==> src/rtl/cache_fill_fsm.sv <==
// Cache line fill controller: on a miss, streams WORDS_PER_LINE pipelined reads and writes data then tag.
// Optional macro CRITICAL_WORD_FIRST_EN starts the fill at the missing word and wraps within the line.
module cache_fill_fsm #(
  parameter int WORDS_PER_LINE = 8,
  parameter int ADDR_W         = 16
) (
  input  logic              clk,
  input  logic              rst,
  input  logic              miss_detected,
  input  logic [ADDR_W-1:0] miss_address,
  input  logic [15:0]       memory_data,
  input  logic              memory_data_valid,
  output logic              fsm_busy,
  output logic              memory_read_req,
  output logic [ADDR_W-1:0] memory_address,
  output logic              write_data_array,
  output logic [ADDR_W-1:0] fill_word_addr,
  output logic [15:0]       fill_data,
  output logic              write_tag_array
);
  localparam int IDX_W = $clog2(WORDS_PER_LINE);
  localparam int CNT_W = IDX_W + 1;
  localparam int OFF_W = IDX_W + 1;  // byte-offset bits within a line
  localparam logic [CNT_W-1:0] CNT_WPL  = CNT_W'(WORDS_PER_LINE);
  localparam logic [CNT_W-1:0] CNT_LAST = CNT_W'(WORDS_PER_LINE - 1);
  localparam logic [CNT_W-1:0] CNT_ONE  = CNT_W'(1);

  typedef enum logic {IDLE = 1'b0, FILL = 1'b1} state_t;

  state_t            state_q, state_d;
  logic [ADDR_W-1:0] base_q, base_d;
  logic [CNT_W-1:0]  issue_cnt_q, issue_cnt_d, recv_cnt_q, recv_cnt_d;
  logic [IDX_W-1:0]  issue_idx, recv_idx;

`ifdef CRITICAL_WORD_FIRST_EN
  logic [IDX_W-1:0] offset_q, offset_d;
  // IDX_W-bit sum wraps modulo the line, so no carry leaves the line
  assign issue_idx = offset_q + issue_cnt_q[IDX_W-1:0];
  assign recv_idx  = offset_q + recv_cnt_q[IDX_W-1:0];
`else
  assign issue_idx = issue_cnt_q[IDX_W-1:0];
  assign recv_idx  = recv_cnt_q[IDX_W-1:0];
`endif

  always_comb begin
    state_d          = state_q;
    base_d           = base_q;
    issue_cnt_d      = issue_cnt_q;
    recv_cnt_d       = recv_cnt_q;
`ifdef CRITICAL_WORD_FIRST_EN
    offset_d         = offset_q;
`endif
    fsm_busy         = 1'b0;
    memory_read_req  = 1'b0;
    write_data_array = 1'b0;
    write_tag_array  = 1'b0;
    memory_address   = base_q + {{(ADDR_W-OFF_W){1'b0}}, issue_idx, 1'b0};
    fill_word_addr   = base_q + {{(ADDR_W-OFF_W){1'b0}}, recv_idx, 1'b0};
    fill_data        = memory_data;
    case (state_q)
      IDLE: begin
        fsm_busy = miss_detected;
        if (miss_detected) begin
          base_d      = {miss_address[ADDR_W-1:OFF_W], {OFF_W{1'b0}}};
          issue_cnt_d = '0;
          recv_cnt_d  = '0;
`ifdef CRITICAL_WORD_FIRST_EN
          offset_d    = miss_address[OFF_W-1:1];
`endif
          state_d     = FILL;
        end
      end
      FILL: begin
        fsm_busy        = 1'b1;
        memory_read_req = (issue_cnt_q < CNT_WPL);
        if (memory_read_req) issue_cnt_d = issue_cnt_q + CNT_ONE;
        if (memory_data_valid) begin
          write_data_array = 1'b1;
          recv_cnt_d       = recv_cnt_q + CNT_ONE;
          // completion tracks the response count only, never latency
          if (recv_cnt_q == CNT_LAST) begin
            write_tag_array = 1'b1;
            state_d         = IDLE;
          end
        end
      end
      default: state_d = IDLE;
    endcase
    // strobes stay quiet while reset is held
    if (rst) begin
      fsm_busy         = 1'b0;
      memory_read_req  = 1'b0;
      write_data_array = 1'b0;
      write_tag_array  = 1'b0;
    end
  end

  always_ff @(posedge clk) begin
    if (rst) begin
      state_q     <= IDLE;
      base_q      <= '0;
      issue_cnt_q <= '0;
      recv_cnt_q  <= '0;
`ifdef CRITICAL_WORD_FIRST_EN
      offset_q    <= '0;
`endif
    end else begin
      state_q     <= state_d;
      base_q      <= base_d;
      issue_cnt_q <= issue_cnt_d;
      recv_cnt_q  <= recv_cnt_d;
`ifdef CRITICAL_WORD_FIRST_EN
      offset_q    <= offset_d;
`endif
    end
  end
endmodule
==> config.mk <==
export PLATFORM = asap7
export DESIGN_NAME = cache_fill_fsm
export DESIGN_NICKNAME = d
export VERILOG_FILES = /design/src/rtl/cache_fill_fsm.sv
export SDC_FILE = /design/constraint.sdc
export NUM_CORES = 1
export LEC_CHECK = 0
export BUFFER_PORTS_ARGS = -buffer_cell BUFx2_ASAP7_75t_R
export CORE_ASPECT_RATIO = 0.75
export CORE_MARGIN = 1
export CORE_UTILIZATION = 35
export CORNER = BC
export CTS_CLUSTER_DIAMETER = 40
export DETAILED_ROUTE_END_ITERATION = 7
export PLACE_DENSITY = 0.76
export SYNTH_ARGS = -nofsm -noshare
export SYNTH_HDL_FRONTEND = slang
export SYNTH_SLANG_ARGS = --single-unit
==> constraint.sdc <==
# times in ps, capacitances in fF
create_clock -name clk -period 200 [get_ports clk]
set_input_delay 60 -clock clk [delete_from_list [all_inputs] [get_ports clk]]
set_output_delay 60 -clock clk [all_outputs]
set_load 2 [all_outputs]
==> Yosys cells after proc, flatten, opt, wreduce, memory -nomap -nowiden <==
Cells that the tools add are included.
{ "totals": {"word_cells": 37, "output_inout_bits": 52, "regBits": 21, "in_bits": 36} }
{ "op_classes": {"eq_ne": 4, "bitwise": 1, "add_sub_neg": 4, "reduce_logical": 3, "n_mux": 20, "order_cmp": 1} }
{ "ops": {"columns": ["op", "count"], "rows": [
  ["$add 16x4->16", 2],
  ["$pmux 4 s2", 2],
  ["$mux 1", 13],
  ["$mux 4", 3],
  ["$add 4x1->4 const B", 2],
  ["$reduce_and 2->1", 3],
  ["$eq 4x3->1 const B", 1],
  ["$lt 4x4->1 const B", 1],
  ["$ne 2x2->1 const B", 2],
  ["$pmux 1 s2", 2],
  ["$ne 2x1->1 const B", 1],
  ["$not 1->1", 1]
]} }

==> Depth between registers and ports, before layout <==
Gate-level depths: netlist of run 1.
{ "logic_depth": {"depth_word": 5, "mapped_depth": 5, "ltp_nobuf": 4} }

==> Least setup slack after synthesis of run 1 <==
No wires, ideal clock.
{ "synth_timing": {"path_kind": "input -> output", "from": "input port rst", "to": "output port write_tag_array", "required_ps": 140.0, "n_path_buf": 2, "arrival_ps": 131.7, "path_slack_ps": 8.3, "stages": 4, "path_cell_list": "BUFx2 INVx1 BUFx2 AND3x1"} }
{ "synth_via": {"elab_chain_cells": 1} }
{ "synth_lines": {"columns": ["item", "line_no", "text"], "rows": [
  ["from (decl)", "8", "input logic rst,"],
  ["$mux 1", "90", "if (rst) begin"],
  ["to (decl)", "19", "output logic write_tag_array"]
]} }
Every way passes these cells.

==> Worst setup path after layout of run 1 <==
{ "layout_timing": {"from": "register state_q", "to": "output port write_tag_array"} }
{ "layout_via": {"elab_chain_cells": 2} }
{ "layout_lines": {"columns": ["item", "line_no", "text"], "rows": [
  ["from (decl)", "30", "state_t state_q, state_d;"],
  ["from (signal assigned)", "108", "state_q <= state_d;"],
  ["$mux 1", "60", "case (state_q)"],
  ["$mux 1", "90", null]
]} }
Every way passes these cells.

==> metrics.cfg, run 1 <==
[logic_synthesis]
synthTopCellsByArea=DFFHQNx1 (37%), BUFx2 (17%), OA211x2 (9.7%), NAND2x1 (7.3%), INVx1 (4.7%)
ys_types=24
ys_seq_area_frac=0.366
netlist_area_um2=16.8
synth-async-reset-ratio=0
synth_seq_cells=21
avgSynthCellArea_um2=0.116
syn-instance-count=144
yosysTopAreaCellShare=0.366
ys_warn_count=1
yosysTopAreaCell=DFFHQNx1
synthFlopType=DFFHQNx1

[cts]
cts_root_buf=BUFx2
cts-htree-levels=1
clkSinkCount=21
cts_max_path_buffers=2
numCtsBuffers=3
cts_hold_buffers=0
cts_tree=built
clkTransAtPathRegs_ps=29
clk_latency_ps=34

[setup_path]
end_kind=output port
cp_slowest_stage_delay_ps=56
critPathArrivalTime_ps=157
critPathMaxFanout=3
cp_slowest_cell=DFFHQNx2
path_cells=INVx8, AND5x2, AND3x1, BUFx3
timing.critical_path.required_ps=140
worstSetupPathType=reg2out
setup.worst_path.start_class=flip-flop

[timing]
post-route-period-util=1.09
skew_ps=1.52
holdWs_ps=41.6
setup_viol=4
fmax_mhz=4600
worst_pin_slew_ps=38.0
setup_ws_ps=-17.2
maxSlewHeadroom=0.881
hold_viol=0
fin_crit_ps=217
rsz0062_at_grt=true
drv_slew=0
setup_tns_ps=-64.6

[layout]
fillers=269
finish.net_count=211
syn_to_final_growth_pct=24.0
antenna_cells=0
drive_gt1_frac=0.575

[power]
power-per-cell-area_mw_per_mm2=18000
max-vdd-ir-drop_uv=6670
leakagePower_nw=12.8

[floorplan]
die_x_um=9.99
die_h_um=7.99
start_util=0.372
fp-row-count=21
coreArea_um2=45.0
ios=88
design.die.area_um2=79.8

[drt]
wirelength_um=318
dr.pass1.iters=3
drc=0
via_per_inst=5.73
via_count=1237
drtIter0Drc=27
routedWlPerCell_um=1.47
postRouteAntennaNets=0

[job]
max_cap_violations=0

[placement]
dpl.hpwl_um=239
place_congestion=0.505
portBuffers=49
dp_slack_ps=2.75

[global_routing]
grt_first_pass_wirelength_um=505
grt_pass1_vias=1155
grt_start_max_net_pins=20
grt_usage=0.0486
grt-ovfl-total=0

[hold_path]
hold_class=in2reg

[status]
status=finished, violations left
violations=setup timing

-- state kept, by name, indices dropped and copies added, names as in the netlist --
signal       count
base_q          12
issue_cnt_q      4
recv_cnt_q       4
state_q          1
-- cells by family (layout without fill, tap and decap cells) --
logic type                Yosys count  after routing  share of synthesized area
AOI/OAI and AO/OA                  27             27                      0.188
xor gates and xnor gates            1              1                     0.0104
buffers and inverters              63             92                      0.261
DFF                                21             21                      0.366
other                               1              2                    0.00261
and+or+nand+nor                    31             31                      0.172
-- final timing paths --
check                                     start               to  slack, ps  depth (start not counted)
worst max-delay path                    state_q  write_tag_array        -17                          4
worst min-delay path            miss_address[6]        base_q[6]         42                          2
worst max register to register          state_q       base_q[10]         37                          5
worst min register to register   issue_cnt_q[2]   issue_cnt_q[2]         44                          1
-- worst max-delay path, delay by kind of cell (launching register included) --
kind,cells,cell delay (ps)
buffers and inverters,2,23
and+or+nand+nor,2,42
DFF,1,56
-- final cells by class --
class / count / area (µm²) / area share
clock buffers: 4 / 0.452 / 0.0218
inverters: 21 / 1.05 / 0.0505
multi-input cells: 59 / 6.39 / 0.307
flip-flops and latches: 21 / 6.14 / 0.295
well taps: 42 / 1.22 / 0.0589
tie cells: 2 / 0.0875 / 0.00421
repair buffers: 67 / 5.44 / 0.262
-- cells in the final DEF (no fill, tap or decap), drive strengths merged, types with 4 or more instances in the layout --
cell type  synthesis  final
OA211             14     14
INV               21     21
NAND2             15     15
DFFHQN            21     21
OA21               4      4
BUF               42     71
AND3               6      6
-- synthesized netlist by cell type, types with 2 or more instances --
library cell / count
INVx2: 2
OA211x2: 14
DFFHQNx1: 21
BUFx2: 40
AND3x1: 5
AND2x2: 3
AOI211x1: 2
INVx1: 18
OR4x1: 2
AND4x1: 3
OA21x2: 4
NAND2x1: 14
AOI21x1: 3
AO21x1: 3
-- power breakdown --
part	total [W]	switching (W)	internal (W)
logic	0.0000915	0.0000431	0.0000484
clock network	0.000106	0.0000514	0.0000543
registers	0.000176	0.00000772	0.000169
total	0.000374	0.000102	0.000271
-- stage by stage --
step	instances	cell area [µm²]	power, W	utilization
after floorplan	145	16.8	0.000255	-
after global placement	202	19.0	0.000264	0.423
after detailed placement	202	19.0	0.000265	0.423
after CTS	213	20.4	0.000373	0.454
after global routing	216	20.8	0.000384	0.462
final	216	20.8	0.000374	0.462
-- layer usage --
metal,GRT usage,wire length [µm],vias up,part of all wire
M1,-,-,488,-
M2,0.0970,120,614,0.38
M3,0.0851,134,77,0.42
M4,0.0400,43,54,0.14
M5,0.0189,19,4,0.060
M6,0.00159,0,0,0
M7,0,0,-,0
-- repair_timing --
| action | in CTS | in global routing |
|---|---|---|
| pin swaps | 2 | 0 |
| setup buffers | 7 | 3 |
| hold endpoints to repair | 0 | 0 |
| setup endpoints to repair | 2 | 4 |
| resized for setup | 9 | 3 |
Note: power is estimated with default switching activity, not from simulation.
==> run 2, diff against run 1 <==
BUFFER_PORTS_ARGS = not set   (was -buffer_cell BUFx2_ASAP7_75t_R)
DONT_BUFFER_PORTS = 1   (was not set)
PLACE_DENSITY = 0.59   (was 0.76)
RECOVER_POWER = 100   (was not set)
clock period = 260 ps   (was 200 ps; I/O delays follow)
==> run 2 against run 1 <==
Effect of this change:
- the flow now finishes without violations
- combinational power down 56%
- setup slack improved by 36 ps
- routed wire length decreased by 11%
- sequential power shrank 23%
- register-to-register slack lost 7 ps
- clock power shrank 23%
- sequential share of layout area is 11 points higher
==> metrics.cfg, run 2 (synthesis results as in run 1) <==
[timing]
worst_pin_slew_ps=161  ; +123 ps
drv_slew=0  ; unchanged
fmax_mhz=4150
hold_viol=0  ; unchanged
post-route-period-util=0.927
setup_ws_ps=19.0  ; +36.2 ps
maxSlewHeadroom=0.497  ; -0.384
fin_crit_ps=241
skew_ps=3.37  ; +1.85 ps
setup_tns_ps=0  ; +64.6 ps
setup_viol=0  ; -4
rsz0062_at_grt=false

[setup_path]
timing.critical_path.required_ps=182  ; +42 ps
setup.worst_path.start_class=flip-flop
critPathMaxFanout=9  ; +6
worstSetupPathType=reg2out
endpoint=write_tag_array
r2r_cells=5  ; unchanged
r2r-start=state_q
reg2reg_to=issue_cnt_q[1]
end_kind=output port
critPathArrivalTime_ps=163  ; +6 ps
reg2reg_slack_ps=30  ; -7 ps
startpoint=state_q

[cts]
cts_hold_buffers=0  ; unchanged
cts_root_buf=BUFx2
clkSinkCount=21  ; unchanged
ctsResizeCount=0  ; -9
cts_tree=built
clk_latency_ps=35  ; about the same
cts-htree-levels=1  ; unchanged
numCtsBuffers=3  ; unchanged
postCtsSetupBuffers=0  ; -7
clkTransAtPathRegs_ps=29  ; about the same
cts_max_path_buffers=2  ; unchanged

[drt]
drc=0  ; unchanged
via_count=960  ; -22%
routedWlPerCell_um=1.87  ; +27%
via_per_inst=6.36  ; +11%
wirelength_um=283  ; -11%
postRouteAntennaNets=0  ; unchanged
dr.pass1.iters=3  ; unchanged
drtIter0Drc=16  ; -41%

[layout]
finish.net_count=146  ; -31%
largest_reg_flops=12  ; unchanged
mostFrequentLayoutCell=DFFHQNx1
seq_area_um2=6.12  ; -0.24%
final_cell_mix=DFFHQNx1 (21), INVx1 (20), NAND2x1 (15)
reg.largest.list=base_q x12, issue_cnt_q x4, recv_cnt_q x4
drive_gt1_frac=0.275  ; -0.299
multiInputGateArea_um2=6.15  ; -3.7%
antenna_cells=0  ; unchanged
fillers=234  ; -13%
syn_to_final_growth_pct=-9.14
regMostFlops=base_q

[floorplan]
start_util=0.372  ; unchanged
ios=88  ; unchanged
coreArea_um2=45.0  ; unchanged
die_x_um=9.99  ; unchanged
design.die.area_um2=79.8  ; unchanged
fp-row-count=21  ; unchanged
die_h_um=7.99  ; unchanged

[placement]
dp_slack_ps=47.0  ; +44.2 ps
dpl.hpwl_um=216  ; -9.6%
place_congestion=0.495  ; -2.0%
portBuffers=0  ; -100%

[power]
p_int_w=0.000187  ; -31%
pwr-share-clk=0.317  ; +0.034
leakagePower_nw=8.46  ; -34%
swShare=0.273  ; -0.000933
p_seq_frac=0.527  ; +0.055
switchingPower_w=0.0000701  ; -31%
power-per-cell-area_mw_per_mm2=16900  ; -6.1%
combPwrFrac=0.156  ; -0.089
max-vdd-ir-drop_uv=3740  ; -44%

[job]
max_cap_violations=0  ; unchanged

[hold_path]
hold_class=in2reg

[global_routing]
grt_pass1_vias=945  ; -18%
grt_first_pass_wirelength_um=464  ; -8.1%
grt_usage=0.0449  ; -0.00373
grt-ovfl-total=0  ; unchanged
grt_start_max_net_pins=27  ; +35%

[status]
status=finished clean

-- run 2: cell types whose count changed in the layout (fill, tap and decap cells not counted), moves of 2 or more --
cell / change
BUFx2: -44
BUFx3: -17
BUFx6f: -4
INVx1: +2
INVx2: -2
-- run 2: worst min-delay path by stage --
stage | cells past startpoint | to | startpoint
detailed placement | 1 | recv_cnt_q[0] | recv_cnt_q[0]
global placement | 1 | issue_cnt_q[2] | issue_cnt_q[2]
global route | 1 | issue_cnt_q[3] | rst
CTS | 1 | issue_cnt_q[3] | rst
finish | 1 | issue_cnt_q[3] | rst
floorplan | 1 | issue_cnt_q[2] | issue_cnt_q[2]
-- run 2: per-layer routing --
metal | GRT usage | routed length [µm] | vias to the layer above | part of all wire
M1 | - | - | 357 | -
M2 | 0.0948 | 106 | 462 | 0.37
M3 | 0.0720 | 108 | 75 | 0.38
M4 | 0.0405 | 45 | 62 | 0.16
M5 | 0.0168 | 23 | 4 | 0.081
M6 | 0.00159 | 0 | 0 | 0
M7 | 0 | 0 | - | 0
-- run 2: worst max-delay path, cell delays in order (launching register included) --
cell      delay, ps
DFFHQNx1         56
INVx8            12
AND5x1           34
AND3x1           24
-- run 2: layout make-up --
cell class | instances | area share
tie cells | 2 | 0.00575
clock buffers | 4 | 0.0297
flip-flops and latches | 21 | 0.402
inverters | 21 | 0.0670
well taps | 42 | 0.0805
repair buffers | 2 | 0.0105
multi-input cells | 59 | 0.404
-- run 2: stage by stage --
stage,instances,utilization,cell area [µm²],hold WS [ps],power (W)
2_1_floorplan,145,-,16.8,41.0,0.000196
3_3_place_gp,147,0.330,14.9,42.6,0.000180
3_5_place_dp,147,0.330,14.9,42.6,0.000181
4_1_cts,151,0.340,15.3,32.3,0.000260
5_1_grt,151,0.338,15.2,31.7,0.000265
6_report,151,0.338,15.2,33.0,0.000257
-- run 2: power groups by stage --
| stage | sequential (W) | clock (W) | combinational, W |
|---|---|---|---|
| 6_report | 0.000135 | 0.0000815 | 0.0000402 |
| 5_1_grt | 0.000136 | 0.0000863 | 0.0000426 |
| 4_1_cts | 0.000136 | 0.0000839 | 0.0000405 |
| 3_5_place_dp | 0.000140 | 0 | 0.0000403 |
| 3_3_place_gp | 0.000140 | 0 | 0.0000403 |
| 2_1_floorplan | 0.000139 | 0 | 0.0000565 |
==> run 3, diff against run 2 <==
ABC_AREA = 1   (was not set)
==> run 3 against run 2 <==
Effect of this change:
- area after synthesis up 5.7%
- first-iteration DRC count is 6.3% lower
- clock power decreased by 1%
- sequential cell count is the same
- largest cell class unchanged
- power is 0.13% lower
- hold slack improved by 4.2 ps
- critical path depth up 2
- via count is 1.7% higher
==> metrics.cfg, run 3 <==
[timing]
setup_ws_ps=19.2  ; +0.213 ps
fmax_mhz=4150  ; about the same
fin_crit_ps=241  ; -0.213 ps
hold_viol=0  ; unchanged
worst_pin_slew_ps=100  ; -60.8 ps
skew_ps=2.61  ; -0.759 ps
post-route-period-util=0.926  ; about the same
drv_slew=0  ; unchanged
setup_viol=0  ; unchanged
holdWs_ps=37.2  ; +4.18 ps
setup_tns_ps=0  ; unchanged
maxSlewHeadroom=0.687  ; +0.190
rsz0062_at_grt=false

[global_routing]
grt-ovfl-total=0  ; unchanged
grt_pass1_vias=1035  ; +9.5%
grt_start_max_net_pins=31  ; +15%
grt_first_pass_wirelength_um=434  ; -6.5%
grt_usage=0.0416  ; -0.00334

[logic_synthesis]
netlist_area_um2=17.7  ; +5.7%
syn-instance-count=165  ; +15%
synth_seq_cells=21  ; unchanged
avgSynthCellArea_um2=0.107  ; -7.7%
ys_seq_area_frac=0.346  ; -0.0199
synthFlopType=DFFHQNx1
synth-simple-area-share=0.118  ; -0.0546
synth_compound_area_frac=0.257  ; +0.0688
synth-async-reset-ratio=0  ; unchanged
synthTopCellsByArea=DFFHQNx1 (35%), BUFx2 (15%), AOI21x1 (12%), INVx1 (9.1%), OA21x2 (8.1%)
yosysTopAreaCell=DFFHQNx1
ys_types=21  ; -13%
synth_fa_ha_area_frac=0  ; unchanged
synth_comb_area_leader=buffers and inverters
synthTopCellsByCount=BUFx2 (37), INVx1 (37), DFFHQNx1 (21)
yosysTopAreaCellShare=0.346  ; -0.0199
ys_warn_count=1  ; unchanged
synth_xor_area_frac=0  ; -0.0104

[setup_path]
worstSetupPathType=reg2out
end_kind=output port
critPathMaxFanout=5  ; -4
reg2reg_slack_ps=85  ; +55 ps
setup.worst_path.start_class=flip-flop
r2r_cells=4  ; -1
critPathArrivalTime_ps=163  ; about the same
r2r-start=state_q
timing.critical_path.required_ps=182  ; about the same
reg2reg_to=recv_cnt_q[3]

[layout]
mostFrequentLayoutCell=INVx1
final_cell_mix=INVx1 (38), DFFHQNx1 (21), AOI21x1 (18)
antenna_cells=0  ; unchanged
seq_area_um2=6.12  ; unchanged
multiInputGateArea_um2=6.52  ; +5.9%
finish.net_count=166  ; +14%
fin_area_um2=16.2  ; +6.4%
reg.largest.list=base_q x12, issue_cnt_q x4, recv_cnt_q x4
regMostFlops=base_q
syn_to_final_growth_pct=-8.56
fillers=253  ; +8.1%
drive_gt1_frac=0.178  ; -0.0969
largest_reg_flops=12  ; unchanged

[status]
status=finished clean

[cts]
cts-htree-levels=1  ; unchanged
cts_root_buf=BUFx2
cts_hold_buffers=0  ; unchanged
numCtsBuffers=3  ; unchanged
clkTransAtPathRegs_ps=28  ; about the same
ctsResizeCount=0  ; unchanged
clkSinkCount=21  ; unchanged
cts_tree=built
cts_max_path_buffers=2  ; unchanged
postCtsSetupBuffers=0  ; unchanged
clk_latency_ps=35  ; about the same

[hold_path]
hold_class=reg2reg
min-delay-start=recv_cnt_q[3]
whs_endpoint=recv_cnt_q[3]
whs_path_depth=1  ; unchanged

[power]
power-per-cell-area_mw_per_mm2=15900  ; -6.2%
max-vdd-ir-drop_uv=4080  ; +9.2%
leakagePower_nw=8.18  ; -3.3%

[placement]
dp_slack_ps=52.7  ; +5.77 ps
placed_area_um2=15.9  ; +6.8%
portBuffers=0  ; unchanged
place_congestion=0.504  ; +1.8%
dpl.hpwl_um=213  ; -1.7%

[drt]
postRouteAntennaNets=0  ; unchanged
drtIter0Drc=15  ; -1
top_layer_used=M5
dr_wl_m3_um=119  ; +10%
m2_length_um=96  ; -9.4%
routedWlPerCell_um=1.55  ; -17%
wl_m4_um=32  ; -29%
dr.pass1.iters=2  ; -1
via_count=976  ; +1.7%
via_per_inst=5.64  ; -11%
wirelength_um=268  ; -5.3%
drc=0  ; unchanged

[floorplan]
coreArea_um2=48.4  ; +7.6%
die_h_um=8.16  ; +2.1%
die_x_um=10.2  ; +2.3%
design.die.area_um2=83.4  ; +4.4%
ios=88  ; unchanged
start_util=0.366  ; -0.00645
fp-row-count=22  ; +4.8%

[job]
max_cap_violations=0  ; unchanged

run 3: critical path: stages (launching register included):
cell and delay (ps):
DFFHQNx1 57, INVx3 15, NAND2x2 15, NOR2x2 12
NAND2x1 15, INVx1 12
run 3: report_power, final:
group          internal (W)  switching (W)  leakage [nW]   total, W
sequential         0.000130     0.00000349          3.40   0.000133
combinational     0.0000140      0.0000292          4.42  0.0000432
clock             0.0000417      0.0000389         0.359  0.0000806
run 3: cell families (layout without fill, tap and decap cells):
logic type | Yosys count | in the layout
buf+inv | 80 | 43
other cells | 1 | 2
compound gates | 42 | 42
flops | 21 | 21
simple gates | 21 | 21
run 3: how the worst max path moves through the flow:
| stage | start | to | depth (start not counted) |
|---|---|---|---|
| floorplan | rst | memory_read_req | 3 |
| global placement | memory_data_valid | write_tag_array | 4 |
| detailed placement | memory_data_valid | write_tag_array | 4 |
| CTS | state_q | write_tag_array | 5 |
| global route | state_q | write_tag_array | 5 |
| finish | state_q | write_tag_array | 5 |
run 3: per-layer routing:
layer	up-vias	GRT usage
M5	0	0.0210
M7	-	0
M3	64	0.0806
M2	463	0.0744
M4	63	0.0291
M6	0	0
M1	386	-
run 3: cell type report:
class	count	share of cell area
Clock buffer	4	0.0279
Multi-Input combinational cell	63	0.402
Tie cell	2	0.00540
Tap cell	44	0.0792
Inverter	39	0.107
Sequential cell	21	0.378
run 3: metrics by stage:
| stage | util | cells | power [W] |
|---|---|---|---|
| after detailed placement | 0.328 | 169 | 0.000182 |
| after floorplan | - | 166 | 0.000199 |
| after global routing | 0.334 | 173 | 0.000266 |
| final | 0.334 | 173 | 0.000257 |
| after global placement | 0.328 | 169 | 0.000181 |
| after CTS | 0.337 | 173 | 0.000261 |
